**config.mk**
```make
export PLATFORM = asap7
export DESIGN_NAME = ecdh_session_sequencer_flat
export DESIGN_NICKNAME = d
export VERILOG_FILES = /design/src/rtl/ecdh_session_sequencer_pkg.sv /design/src/rtl/ecdh_session_sequencer_if.sv /design/src/rtl/ecdh_session_sequencer_operand_loader.sv /design/src/rtl/ecdh_session_sequencer.sv /design/src/flat_wrapper.sv
export SDC_FILE = /design/constraint.sdc
export NUM_CORES = 2
export LEC_CHECK = 0
export BUFFER_PORTS_ARGS = -buffer_cell BUFx2_ASAP7_75t_R
export CAP_MARGIN = 20
export CORE_AREA = 1 1 46.9 47.1
export CORNER = BC
export DETAILED_ROUTE_END_ITERATION = 10
export DIE_AREA = 0 0 47.9 48.1
export GPL_TIMING_DRIVEN = 0
export SLEW_MARGIN = 20
export SYNTH_ARGS = -nofsm -noshare
export SYNTH_HDL_FRONTEND = slang
export SYNTH_SLANG_ARGS = --single-unit
export TNS_END_PERCENT = 30
```
**constraint.sdc**
```tcl
# times in ps, capacitances in fF
create_clock -name clk -period 470 [get_ports clk]
set_input_delay 47 -clock clk [delete_from_list [all_inputs] [get_ports clk]]
set_output_delay 47 -clock clk [all_outputs]
set_load 3 [all_outputs]
```
**src/rtl/ecdh_session_sequencer_pkg.sv**
```systemverilog
// Shared widths, FSM state type and host-visible mode codes for the ECDH session sequencer.
package ecdh_pkg;

    localparam int KEY_W             = 164;
    localparam int BUS_W             = 64;
    localparam int WORDS_PER_OPERAND = 3;
    localparam int HI_W              = KEY_W - 2 * BUS_W;

    typedef enum logic [2:0] {
        ST_LOAD_K,
        ST_LOAD_PX,
        ST_LOAD_PY,
        ST_ECC_START,
        ST_ECC_WAIT,
        ST_KEY_READY,
        ST_DES_RUN,
        ST_ERROR
    } state_e;

    localparam logic [2:0] MODE_LOAD_K    = 3'd0;
    localparam logic [2:0] MODE_LOAD_PX   = 3'd1;
    localparam logic [2:0] MODE_LOAD_PY   = 3'd2;
    localparam logic [2:0] MODE_ECC       = 3'd3;
    localparam logic [2:0] MODE_KEY_READY = 3'd4;
    localparam logic [2:0] MODE_DES_RUN   = 3'd5;
    localparam logic [2:0] MODE_ERROR     = 3'd7;

    // ECC_START and ECC_WAIT share one code, so the mode is not just the raw state.
    function automatic logic [2:0] mode_of(input state_e s);
        case (s)
            ST_LOAD_K:    return MODE_LOAD_K;
            ST_LOAD_PX:   return MODE_LOAD_PX;
            ST_LOAD_PY:   return MODE_LOAD_PY;
            ST_ECC_START: return MODE_ECC;
            ST_ECC_WAIT:  return MODE_ECC;
            ST_KEY_READY: return MODE_KEY_READY;
            ST_DES_RUN:   return MODE_DES_RUN;
            default:      return MODE_ERROR;
        endcase
    endfunction

endpackage

```
**src/rtl/ecdh_session_sequencer_if.sv**
```systemverilog
// Bundle of host, ECC and 3DES signals seen by the session sequencer.
interface ecdh_session_sequencer_if;
    import ecdh_pkg::*;

    logic             start;
    logic             rekey;
    logic [BUS_W-1:0] data_in;
    logic [BUS_W-1:0] data_out;
    logic             data_ready;
    logic             busy;
    logic [2:0]       mode;
    logic [KEY_W-1:0] k;
    logic [KEY_W-1:0] pix;
    logic [KEY_W-1:0] piy;
    logic             estart;
    logic             edone;
    logic [KEY_W-1:0] pox;
    logic [KEY_W-1:0] poy;
    logic [KEY_W-1:0] skx;
    logic [KEY_W-1:0] sky;
    logic [BUS_W-1:0] des_input;
    logic [BUS_W-1:0] des_output;

    modport slave (
        input  start, rekey, data_in, edone, pox, poy, des_output,
        output data_out, data_ready, busy, mode, k, pix, piy, estart, skx, sky, des_input
    );

    modport master (
        output start, rekey, data_in, edone, pox, poy, des_output,
        input  data_out, data_ready, busy, mode, k, pix, piy, estart, skx, sky, des_input
    );

endinterface

```
**src/rtl/ecdh_session_sequencer_operand_loader.sv**
```systemverilog
// Assembles one 164-bit operand from three LS-first bus words; last_o flags the closing word.
module operand_loader
    import ecdh_pkg::*;
(
    input  logic             clk,
    input  logic             n_rst,
    input  logic             clr_i,
    input  logic             load_en_i,
    input  logic [BUS_W-1:0] word_i,
    output logic [KEY_W-1:0] operand_o,
    output logic             last_o
);

    localparam int CNT_W = 2;

    logic [CNT_W-1:0] cnt_q, cnt_d;
    logic [KEY_W-1:0] operand_q, operand_d;

    assign last_o    = load_en_i && (cnt_q == CNT_W'(WORDS_PER_OPERAND - 1));
    assign operand_o = operand_q;

    // A clear only rewinds the word position; the operand keeps its old value.
    always_comb begin
        cnt_d     = cnt_q;
        operand_d = operand_q;
        if (clr_i) begin
            cnt_d = '0;
        end else if (load_en_i) begin
            cnt_d = last_o ? '0 : cnt_q + CNT_W'(1);
            case (cnt_q)
                2'd0:    operand_d[BUS_W-1:0]         = word_i;
                2'd1:    operand_d[2*BUS_W-1:BUS_W]   = word_i;
                default: operand_d[KEY_W-1:2*BUS_W]   = word_i[HI_W-1:0];
            endcase
        end
    end

    always_ff @(posedge clk) begin
        if (!n_rst) begin
            cnt_q     <= '0;
            operand_q <= '0;
        end else begin
            cnt_q     <= cnt_d;
            operand_q <= operand_d;
        end
    end

endmodule

```
**src/rtl/ecdh_session_sequencer.sv**
```systemverilog
// Sequences operand loading, one ECC point multiplication, then fixed-latency 3DES blocks.
module ecdh_session_sequencer
    import ecdh_pkg::*;
#(
    parameter int unsigned DES_LATENCY = 48,
    parameter int unsigned ECC_TIMEOUT = 1048576
) (
    input  logic                    clk,
    input  logic                    n_rst,
    ecdh_session_sequencer_if.slave bus
);

    localparam int TO_W = $clog2(ECC_TIMEOUT + 1);

    state_e           state_q, state_d;
    logic [TO_W-1:0]  to_cnt_q, to_cnt_d;
    logic [7:0]       des_cnt_q, des_cnt_d;
    logic [KEY_W-1:0] skx_q, skx_d;
    logic [KEY_W-1:0] sky_q, sky_d;
    logic [BUS_W-1:0] des_in_q, des_in_d;
    logic [BUS_W-1:0] data_out_q, data_out_d;
    logic             data_ready_q, data_ready_d;

    logic             accept;
    logic             k_last, px_last, py_last;
    logic [KEY_W-1:0] k_op, px_op, py_op;

    // A rekey in the same cycle as start discards the word.
    assign accept = bus.start && !bus.rekey;

    operand_loader u_k_loader (
        .clk       (clk),
        .n_rst     (n_rst),
        .clr_i     (bus.rekey),
        .load_en_i (accept && (state_q == ST_LOAD_K)),
        .word_i    (bus.data_in),
        .operand_o (k_op),
        .last_o    (k_last)
    );

    operand_loader u_px_loader (
        .clk       (clk),
        .n_rst     (n_rst),
        .clr_i     (bus.rekey),
        .load_en_i (accept && (state_q == ST_LOAD_PX)),
        .word_i    (bus.data_in),
        .operand_o (px_op),
        .last_o    (px_last)
    );

    operand_loader u_py_loader (
        .clk       (clk),
        .n_rst     (n_rst),
        .clr_i     (bus.rekey),
        .load_en_i (accept && (state_q == ST_LOAD_PY)),
        .word_i    (bus.data_in),
        .operand_o (py_op),
        .last_o    (py_last)
    );

    always_comb begin
        state_d      = state_q;
        to_cnt_d     = to_cnt_q;
        des_cnt_d    = des_cnt_q;
        skx_d        = skx_q;
        sky_d        = sky_q;
        des_in_d     = des_in_q;
        data_out_d   = data_out_q;
        data_ready_d = 1'b0;
        if (bus.rekey) begin
            state_d   = ST_LOAD_K;
            to_cnt_d  = '0;
            des_cnt_d = '0;
            skx_d     = '0;
            sky_d     = '0;
        end else begin
            case (state_q)
                ST_LOAD_K:    if (k_last)  state_d = ST_LOAD_PX;
                ST_LOAD_PX:   if (px_last) state_d = ST_LOAD_PY;
                ST_LOAD_PY:   if (py_last) state_d = ST_ECC_START;
                ST_ECC_START: begin
                    to_cnt_d = '0;
                    state_d  = ST_ECC_WAIT;
                end
                // A zero result is the point at infinity and must never become a key.
                ST_ECC_WAIT: begin
                    to_cnt_d = to_cnt_q + TO_W'(1);
                    if (bus.edone) begin
                        if ((bus.pox == '0) && (bus.poy == '0)) begin
                            state_d = ST_ERROR;
                        end else begin
                            skx_d   = bus.pox;
                            sky_d   = bus.poy;
                            state_d = ST_KEY_READY;
                        end
                    end else if (to_cnt_d == TO_W'(ECC_TIMEOUT)) begin
                        state_d = ST_ERROR;
                    end
                end
                ST_KEY_READY: if (bus.start) begin
                    des_in_d  = bus.data_in;
                    des_cnt_d = 8'(DES_LATENCY);
                    state_d   = ST_DES_RUN;
                end
                ST_DES_RUN: begin
                    des_cnt_d = des_cnt_q - 8'd1;
                    if (des_cnt_q == 8'd1) begin
                        data_out_d   = bus.des_output;
                        data_ready_d = 1'b1;
                        state_d      = ST_KEY_READY;
                    end
                end
                ST_ERROR: state_d = ST_ERROR;
                default:  state_d = ST_LOAD_K;
            endcase
        end
    end

    always_ff @(posedge clk) begin
        if (!n_rst) begin
            state_q      <= ST_LOAD_K;
            to_cnt_q     <= '0;
            des_cnt_q    <= '0;
            skx_q        <= '0;
            sky_q        <= '0;
            des_in_q     <= '0;
            data_out_q   <= '0;
            data_ready_q <= 1'b0;
        end else begin
            state_q      <= state_d;
            to_cnt_q     <= to_cnt_d;
            des_cnt_q    <= des_cnt_d;
            skx_q        <= skx_d;
            sky_q        <= sky_d;
            des_in_q     <= des_in_d;
            data_out_q   <= data_out_d;
            data_ready_q <= data_ready_d;
        end
    end

    assign bus.mode       = mode_of(state_q);
    assign bus.busy       = (state_q == ST_ECC_START) || (state_q == ST_ECC_WAIT) || (state_q == ST_DES_RUN);
    assign bus.estart     = (state_q == ST_ECC_START);
    assign bus.k          = k_op;
    assign bus.pix        = px_op;
    assign bus.piy        = py_op;
    assign bus.skx        = skx_q;
    assign bus.sky        = sky_q;
    assign bus.des_input  = des_in_q;
    assign bus.data_out   = data_out_q;
    assign bus.data_ready = data_ready_q;

endmodule

```
**src/flat_wrapper.sv**
```systemverilog
// flat-port wrapper written by rule: the top's interface ports become plain ports
module ecdh_session_sequencer_flat import ecdh_pkg::*;
#(
    parameter int unsigned DES_LATENCY = 48,
    parameter int unsigned ECC_TIMEOUT = 1048576
)
  (clk, n_rst, bus_start, bus_rekey, bus_data_in, bus_edone, bus_pox, bus_poy, bus_des_output, bus_data_out, bus_data_ready, bus_busy, bus_mode, bus_k, bus_pix, bus_piy, bus_estart, bus_skx, bus_sky, bus_des_input);
  ecdh_session_sequencer_if bus_i ();
  input  logic clk;
  input  logic n_rst;
  input wire logic [$bits(bus_i.start)-1:0] bus_start;
  input wire logic [$bits(bus_i.rekey)-1:0] bus_rekey;
  input wire logic [$bits(bus_i.data_in)-1:0] bus_data_in;
  input wire logic [$bits(bus_i.edone)-1:0] bus_edone;
  input wire logic [$bits(bus_i.pox)-1:0] bus_pox;
  input wire logic [$bits(bus_i.poy)-1:0] bus_poy;
  input wire logic [$bits(bus_i.des_output)-1:0] bus_des_output;
  output wire logic [$bits(bus_i.data_out)-1:0] bus_data_out;
  output wire logic [$bits(bus_i.data_ready)-1:0] bus_data_ready;
  output wire logic [$bits(bus_i.busy)-1:0] bus_busy;
  output wire logic [$bits(bus_i.mode)-1:0] bus_mode;
  output wire logic [$bits(bus_i.k)-1:0] bus_k;
  output wire logic [$bits(bus_i.pix)-1:0] bus_pix;
  output wire logic [$bits(bus_i.piy)-1:0] bus_piy;
  output wire logic [$bits(bus_i.estart)-1:0] bus_estart;
  output wire logic [$bits(bus_i.skx)-1:0] bus_skx;
  output wire logic [$bits(bus_i.sky)-1:0] bus_sky;
  output wire logic [$bits(bus_i.des_input)-1:0] bus_des_input;
  assign bus_i.start = bus_start;
  assign bus_i.rekey = bus_rekey;
  assign bus_i.data_in = bus_data_in;
  assign bus_i.edone = bus_edone;
  assign bus_i.pox = bus_pox;
  assign bus_i.poy = bus_poy;
  assign bus_i.des_output = bus_des_output;
  assign bus_data_out = bus_i.data_out;
  assign bus_data_ready = bus_i.data_ready;
  assign bus_busy = bus_i.busy;
  assign bus_mode = bus_i.mode;
  assign bus_k = bus_i.k;
  assign bus_pix = bus_i.pix;
  assign bus_piy = bus_i.piy;
  assign bus_estart = bus_i.estart;
  assign bus_skx = bus_i.skx;
  assign bus_sky = bus_i.sky;
  assign bus_des_input = bus_i.des_input;
  ecdh_session_sequencer #(.DES_LATENCY(DES_LATENCY), .ECC_TIMEOUT(ECC_TIMEOUT)) u_core (.clk(clk), .n_rst(n_rst), .bus(bus_i));
endmodule
```
# After elaboration in Yosys (flattened, before gate mapping)
# Cells that the tools add are included.
# totals
ff_bits,987
latchBits,0
ram_bits,0
mem_bits_ro,0
input_bits,461
output_inout_bits,954
n_memories,0
# classes
addsub,5
n_mul,0
div,0
magnitude_cmp,0
n_eq_ne,21
shift,0
mux,17
bitwise,7
reduce_logical,39
# op_table
operator,count
$logic_not A164 Y1,2
$pmux W21 S2,1
$reduce_and A3 Y1,12
$pmux W3 S8,1
$add A21 B1 Y21 const B,1
$eq A21 B21 Y1 const B,1
$mux W3,7
$pmux W3 S6,1
$pmux W8 S2,1
$eq A3 B3 Y1 const B,4
$reduce_or A2 Y1,5
$eq A8 B1 Y1 const B,1
$logic_and A1 B1 Y1,8
$mux W2,4
$mux W8,1
$ne A2 B2 Y1 const B,4
$sub A8 B1 Y8 const B,1
$not A1 Y1,7
$add A2 B1 Y2 const B,3
$eq A2 B1 Y1 const B,3
$eq A2 B2 Y1 const B,3
$eq A3 B2 Y1 const B,2
$logic_not A2 Y1,3
$reduce_and A6 Y1,1
10 further kinds,12

# Longest topological paths before layout
# logic_depth
ltp_word,6
depth_mapped,10

# Modules after synthesis
# From an unflattened synthesis, not the netlist that was laid out.
# unflattened
cells_unflattened,4638
area_unflattened_um2,609.386
# by_module_without_submodules
mod,n_inst,cells_per_inst,area_per_inst_um2,seq_area_each_um2
ecdh_session_sequencer,1,2322,302.987,142.592
operand_loader (u_core.u_k_loader ...),2,772,102.118,48.406
operand_loader (u_core.u_py_loader),1,772,102.162,48.406

# Least setup slack after synthesis
# Ideal clock, no wire load.
# synth_timing
kind,input to register
from,in bus_poy[59]
to,reg u_core.skx_q[106] (netlist: u_core.bus.skx[106])
setup_time_ps,15.2
t_arrival_ps,279.3
required_time_ps,454.8
slack_ps,175.5
path_stages,10
n_path_buf,3
cell_sequence,OR4x1 OR5x1 OR4x1 OR4x1 OR5x1 BUFx6f NAND2x2 BUFx3 BUFx3 OA211x2
# synth_between
elab_chain_cells,4
# synth_rtl
item,line_no,rtl
from (decl),flat_wrapper.sv:16,input wire logic [$bits(bus_i.poy)-1:0] bus_poy;
$logic_not A164 Y1,ecdh_session_sequencer.sv:89,if ((bus.pox == '0) && (bus.poy == '0)) begin
$logic_and A1 B1 Y1,ecdh_session_sequencer.sv:89,
$not A1 Y1 (no line),--,
$reduce_and A3 Y1 (no line),--,
to (signal assigned),ecdh_session_sequencer.sv:133,skx_q <= skx_d;
to (decl),ecdh_session_sequencer.sv:18,"logic [KEY_W-1:0] skx_q, skx_d;"
# No other way between the ends.
# A chain may end at the register's enable or synchronous reset.

# Worst setup path in the final report
# layout_timing
from,reg u_core.state_q[0]
to,out bus_busy
# layout_between
elab_chain_cells,3
elab_cells_between_ends,5
classes_between,3 x eq/ne; 2 x reduce/logical
# layout_rtl
item,line_no,rtl
from (decl),ecdh_session_sequencer.sv:15,"state_e state_q, state_d;"
from (signal assigned),ecdh_session_sequencer.sv:130,state_q <= state_d;
$eq A3 B2 Y1 / $eq A3 B3 Y1 (equally long branches),ecdh_session_sequencer.sv:142,assign bus.busy = (state_q == ST_ECC_START) || (state_q == ST_ECC_WAIT) || (state_q == ST_DES_RUN);
$logic_or A1 B1 Y1,ecdh_session_sequencer.sv:142,
$logic_or A1 B1 Y1 *,ecdh_session_sequencer.sv:142,
to (decl),flat_wrapper.sv:20,output wire logic [$bits(bus_i.busy)-1:0] bus_busy;
# Mark *: on every way between the ends. The rest lies on a longest branch, timed or not.

==> flow_summary.ini <==
[synth]
yosys.area.top_type_share_pct = 49.0
proportion_of_synthesized_flip_flops_having_asynchronous_set_or_reset_pct = 0
synth.cell_area_sq_um = 587
post-synth-top-area-cell = DFFHQNx1_ASAP7_75t_R
synthesis.area_per_instance_sq_um = 0.129
synth_seq_cells = 987
yosysSeqAreaShare_pct = 49.0
synthesis.instances = 4563
synth.yosys.warnings = 1
synth_fp_nets = 5024
netlist-cell-type-count = 29
synth-main-ff-cell = DFFHQNx1_ASAP7_75t_R
netlist_top_cells_area = DFFHQNx1_ASAP7_75t_R 49%, OA211x2_ASAP7_75t_R 19%, AO21x1_ASAP7_75t_R 7.6%, INVx1_ASAP7_75t_R 7.3%, NAND2x1_ASAP7_75t_R 7.0%

[route]
routed_via_density = 7.59
drt_first_iter_violations = 1388
routed_wire_length_per_instance_um = 3.54
routed_wl_mm = 27.3
antenna_left = 0
detail_route.drc_violations = 0
detail_route.first_pass.iterations = 4
dr_total_vias = 58464

[grt]
grt_util_m4_pct = 9.62
global_route_usage_sum_pct = 13.5
m2_usage_pct = 29.4
grt_overflow = 0
grt_most_used_layer = M2
grt_first_pass_wirelength_mm = 36.7
grt_use_m3_pct = 23.9
grt_max_degree = 26
vias_in_the_first_global_route = 51844

[die]
chipWidth_um = 47.9
die_area_sq_um = 2300
core_sq_um = 2100
num_io_pins = 1415
initial_core_util_pct = 27.9
row_count = 170
die_h_um = 48.1

[power]
p_seq_share_pct = 45.6
internal_power_mw = 5.41
clockPowerShare_pct = 46.7
switching_share_pct = 22.8
vdd_ir_drop_max_v = 0.00522
switching_power_mw = 1.60
power-per-cell-area_nw_per_um2 = 8500
p_leak_nw = 586
combPwrFrac_pct = 7.7

[clocking]
cts_buffers = 54
postCtsSetupRepairBufs = 0
cts.htree.levels = 2
cts_hold_buf = 1231
clockBufferDepth = 3
cts.reportedPaths.clkPinSlew_ps = 15
cts.sinks = 987
clockRootBuffer = BUFx16f_ASAP7_75t_R
insertion_delay_ps = 87
tritoncts = done
post_cts_resize_count = 0

[critical_path]
worst_setup_path_startpoint = u_core.state_q[0]$_SDFFE_PP0P_
critical_path.endpoint_type = output pin
rr_startpoint = u_core.des_cnt_q[3]$_SDFFE_PP0P_
critPathKind = register to output pin
critPathMaxFanout = 10
worst_ep_arrival_time_ps = 290
cp_data_required_time_ps = 423
start_kind = register

[sta]
hold_violations = 0
maxSlewHeadroom_pct = 62.9
min_period_ps = 337
tightest_slew_ps = 119
finalCritPeriodShare_pct = 71.8
rsz0062_at_grt = no
finalSetupTns_ps = 0
final_max_slew_viol_count = 0
worst_slack_setup_final_ps = 133
finClkSkew_ps = 17.3
max_freq_ghz = 2.96
final-setup-viol-count = 0

[finish]
finalNetCount = 7689
layout_common_cells = 2949 x BUFx2_ASAP7_75t_R, 987 x DFFHQNx1_ASAP7_75t_R, 983 x INVx1_ASAP7_75t_R
area_delta_synth_final_pct = 40.4
layout_commonest_cell = BUFx2_ASAP7_75t_R
num_antenna_cells = 0
final_layout_size_suffix_gt1_share_pct = 56.7
filler_cell_count = 9768
final_design_area_no_fill_sq_um = 824

[hold_path]
min-delay-path-class = primary input to register
hold_start = bus_des_output[1]

[place]
io_buffer_count = 1378
globalplace.congestion = 0.664
place.detailed.hpwl_mm = 20.9
placement.cell_area_sq_um = 700
post_placement_setup_slack_ps = 109

[flow_run]
cap_viol_max_count = 0

[status]
status = complete, no violations
## critical path, stage by stage, from the launching register on
cell and delay (ps):
DFFHQNx1_ASAP7_75t_R 47, BUFx2_ASAP7_75t_R 30, NOR2x1_ASAP7_75t_R 17, NAND2x1_ASAP7_75t_R 14, BUFx2_ASAP7_75t_R 26, INVx1_ASAP7_75t_R 25, AO21x1_ASAP7_75t_R 22, BUFx2_ASAP7_75t_R 19
## routing by layer
metal	wire length, um	up-vias
M7	0	-
M4	5100	1145
M2	9420	31161
M6	1	0
M3	11200	5683
M1	-	20469
M5	1510	6
## layout make-up
| cell class | instances | area, sq um | area share [%] |
|---|---|---|---|
| inverters | 983 | 43.0 | 5.22 |
| flip-flops and latches | 987 | 288 | 34.9 |
| clock buffers | 78 | 29.6 | 3.59 |
| multi-input cells | 2183 | 223 | 27.0 |
| repair buffers | 2609 | 190 | 23.1 |
| well taps | 426 | 12.4 | 1.51 |
| clock inverters | 23 | 4.81 | 0.584 |
| plain buffers | 410 | 33.4 | 4.06 |
## cells by family after synthesis
group | synth area share (%)
flip-flops | 49.0
AND/OR/NAND/NOR | 10.4
AO/OA/AOI/OAI | 27.6
buffers and inverters | 13.0
XOR/XNOR | 0.0546
## state kept, by name (all words and copies together), names as in the netlist
signal,cells
u_core.u_py_loader.cnt_q,2
u_core.state_q,3
u_core.u_px_loader.cnt_q,2
u_core.u_k_loader.operand_o,164
u_core.bus.data_ready,1
u_core.u_k_loader.cnt_q,2
u_core.bus.data_out,64
u_core.bus.skx,164
u_core.to_cnt_q,21
u_core.des_cnt_q,8
u_core.bus.des_input,64
u_core.u_py_loader.operand_o,164
u_core.u_px_loader.operand_o,164
u_core.bus.sky,164
## power by group through the flow
stage	registers (mW)	clock network, mW	logic, mW
2_1_floorplan	3.31	0	0.149
3_3_place_gp	3.31	0	0.341
3_5_place_dp	3.31	0	0.342
4_1_cts	3.20	3.28	0.529
5_1_grt	3.19	3.36	0.551
6_report	3.20	3.27	0.538
## per-stage QoR
step / hold slack [ps] / total power, mW / util [%] / instances
after floorplan: 42.1 / 3.45 / - / 4563
after global placement: 44.0 / 3.65 / 33.3 / 6367
after detailed placement: 43.5 / 3.65 / 33.3 / 6367
after CTS: 0.126 / 7.01 / 39.2 / 7699
after global routing: 1.01 / 7.11 / 39.2 / 7699
final: 7.30 / 7.01 / 39.2 / 7699
## cells in the mapped netlist, types with 3 or more instances
library cell          number
DFFHQNx1_ASAP7_75t_R     987
NAND2x1_ASAP7_75t_R      469
OA211x2_ASAP7_75t_R      958
OAI21x1_ASAP7_75t_R        3
AND4x1_ASAP7_75t_R         9
OR4x1_ASAP7_75t_R         67
BUFx6f_ASAP7_75t_R        32
OR2x2_ASAP7_75t_R          9
NOR2x1_ASAP7_75t_R        16
INVx1_ASAP7_75t_R        983
BUFx3_ASAP7_75t_R         33
AOI21x1_ASAP7_75t_R        9
OA21x2_ASAP7_75t_R        27
NAND3x1_ASAP7_75t_R        4
AND2x2_ASAP7_75t_R         8
AO21x1_ASAP7_75t_R       512
BUFx4f_ASAP7_75t_R         4
BUFx2_ASAP7_75t_R        338
AOI211x1_ASAP7_75t_R       4
BUFx12f_ASAP7_75t_R        3
OR5x1_ASAP7_75t_R         38
OR3x1_ASAP7_75t_R         23
AND3x1_ASAP7_75t_R        20
## final timing paths
kind	to	slack, ps	cells after the start
max reg2reg	u_core.bus.data_out[36]$_SDFFE_PN0P_	186	9
min reg2reg	u_core.to_cnt_q[7]$_SDFFE_PP0P_	44	1
max	bus_busy	133	7
min	u_core.bus.data_out[1]$_SDFFE_PN0P_	7	4
Power figures use the tool's default switching activity.
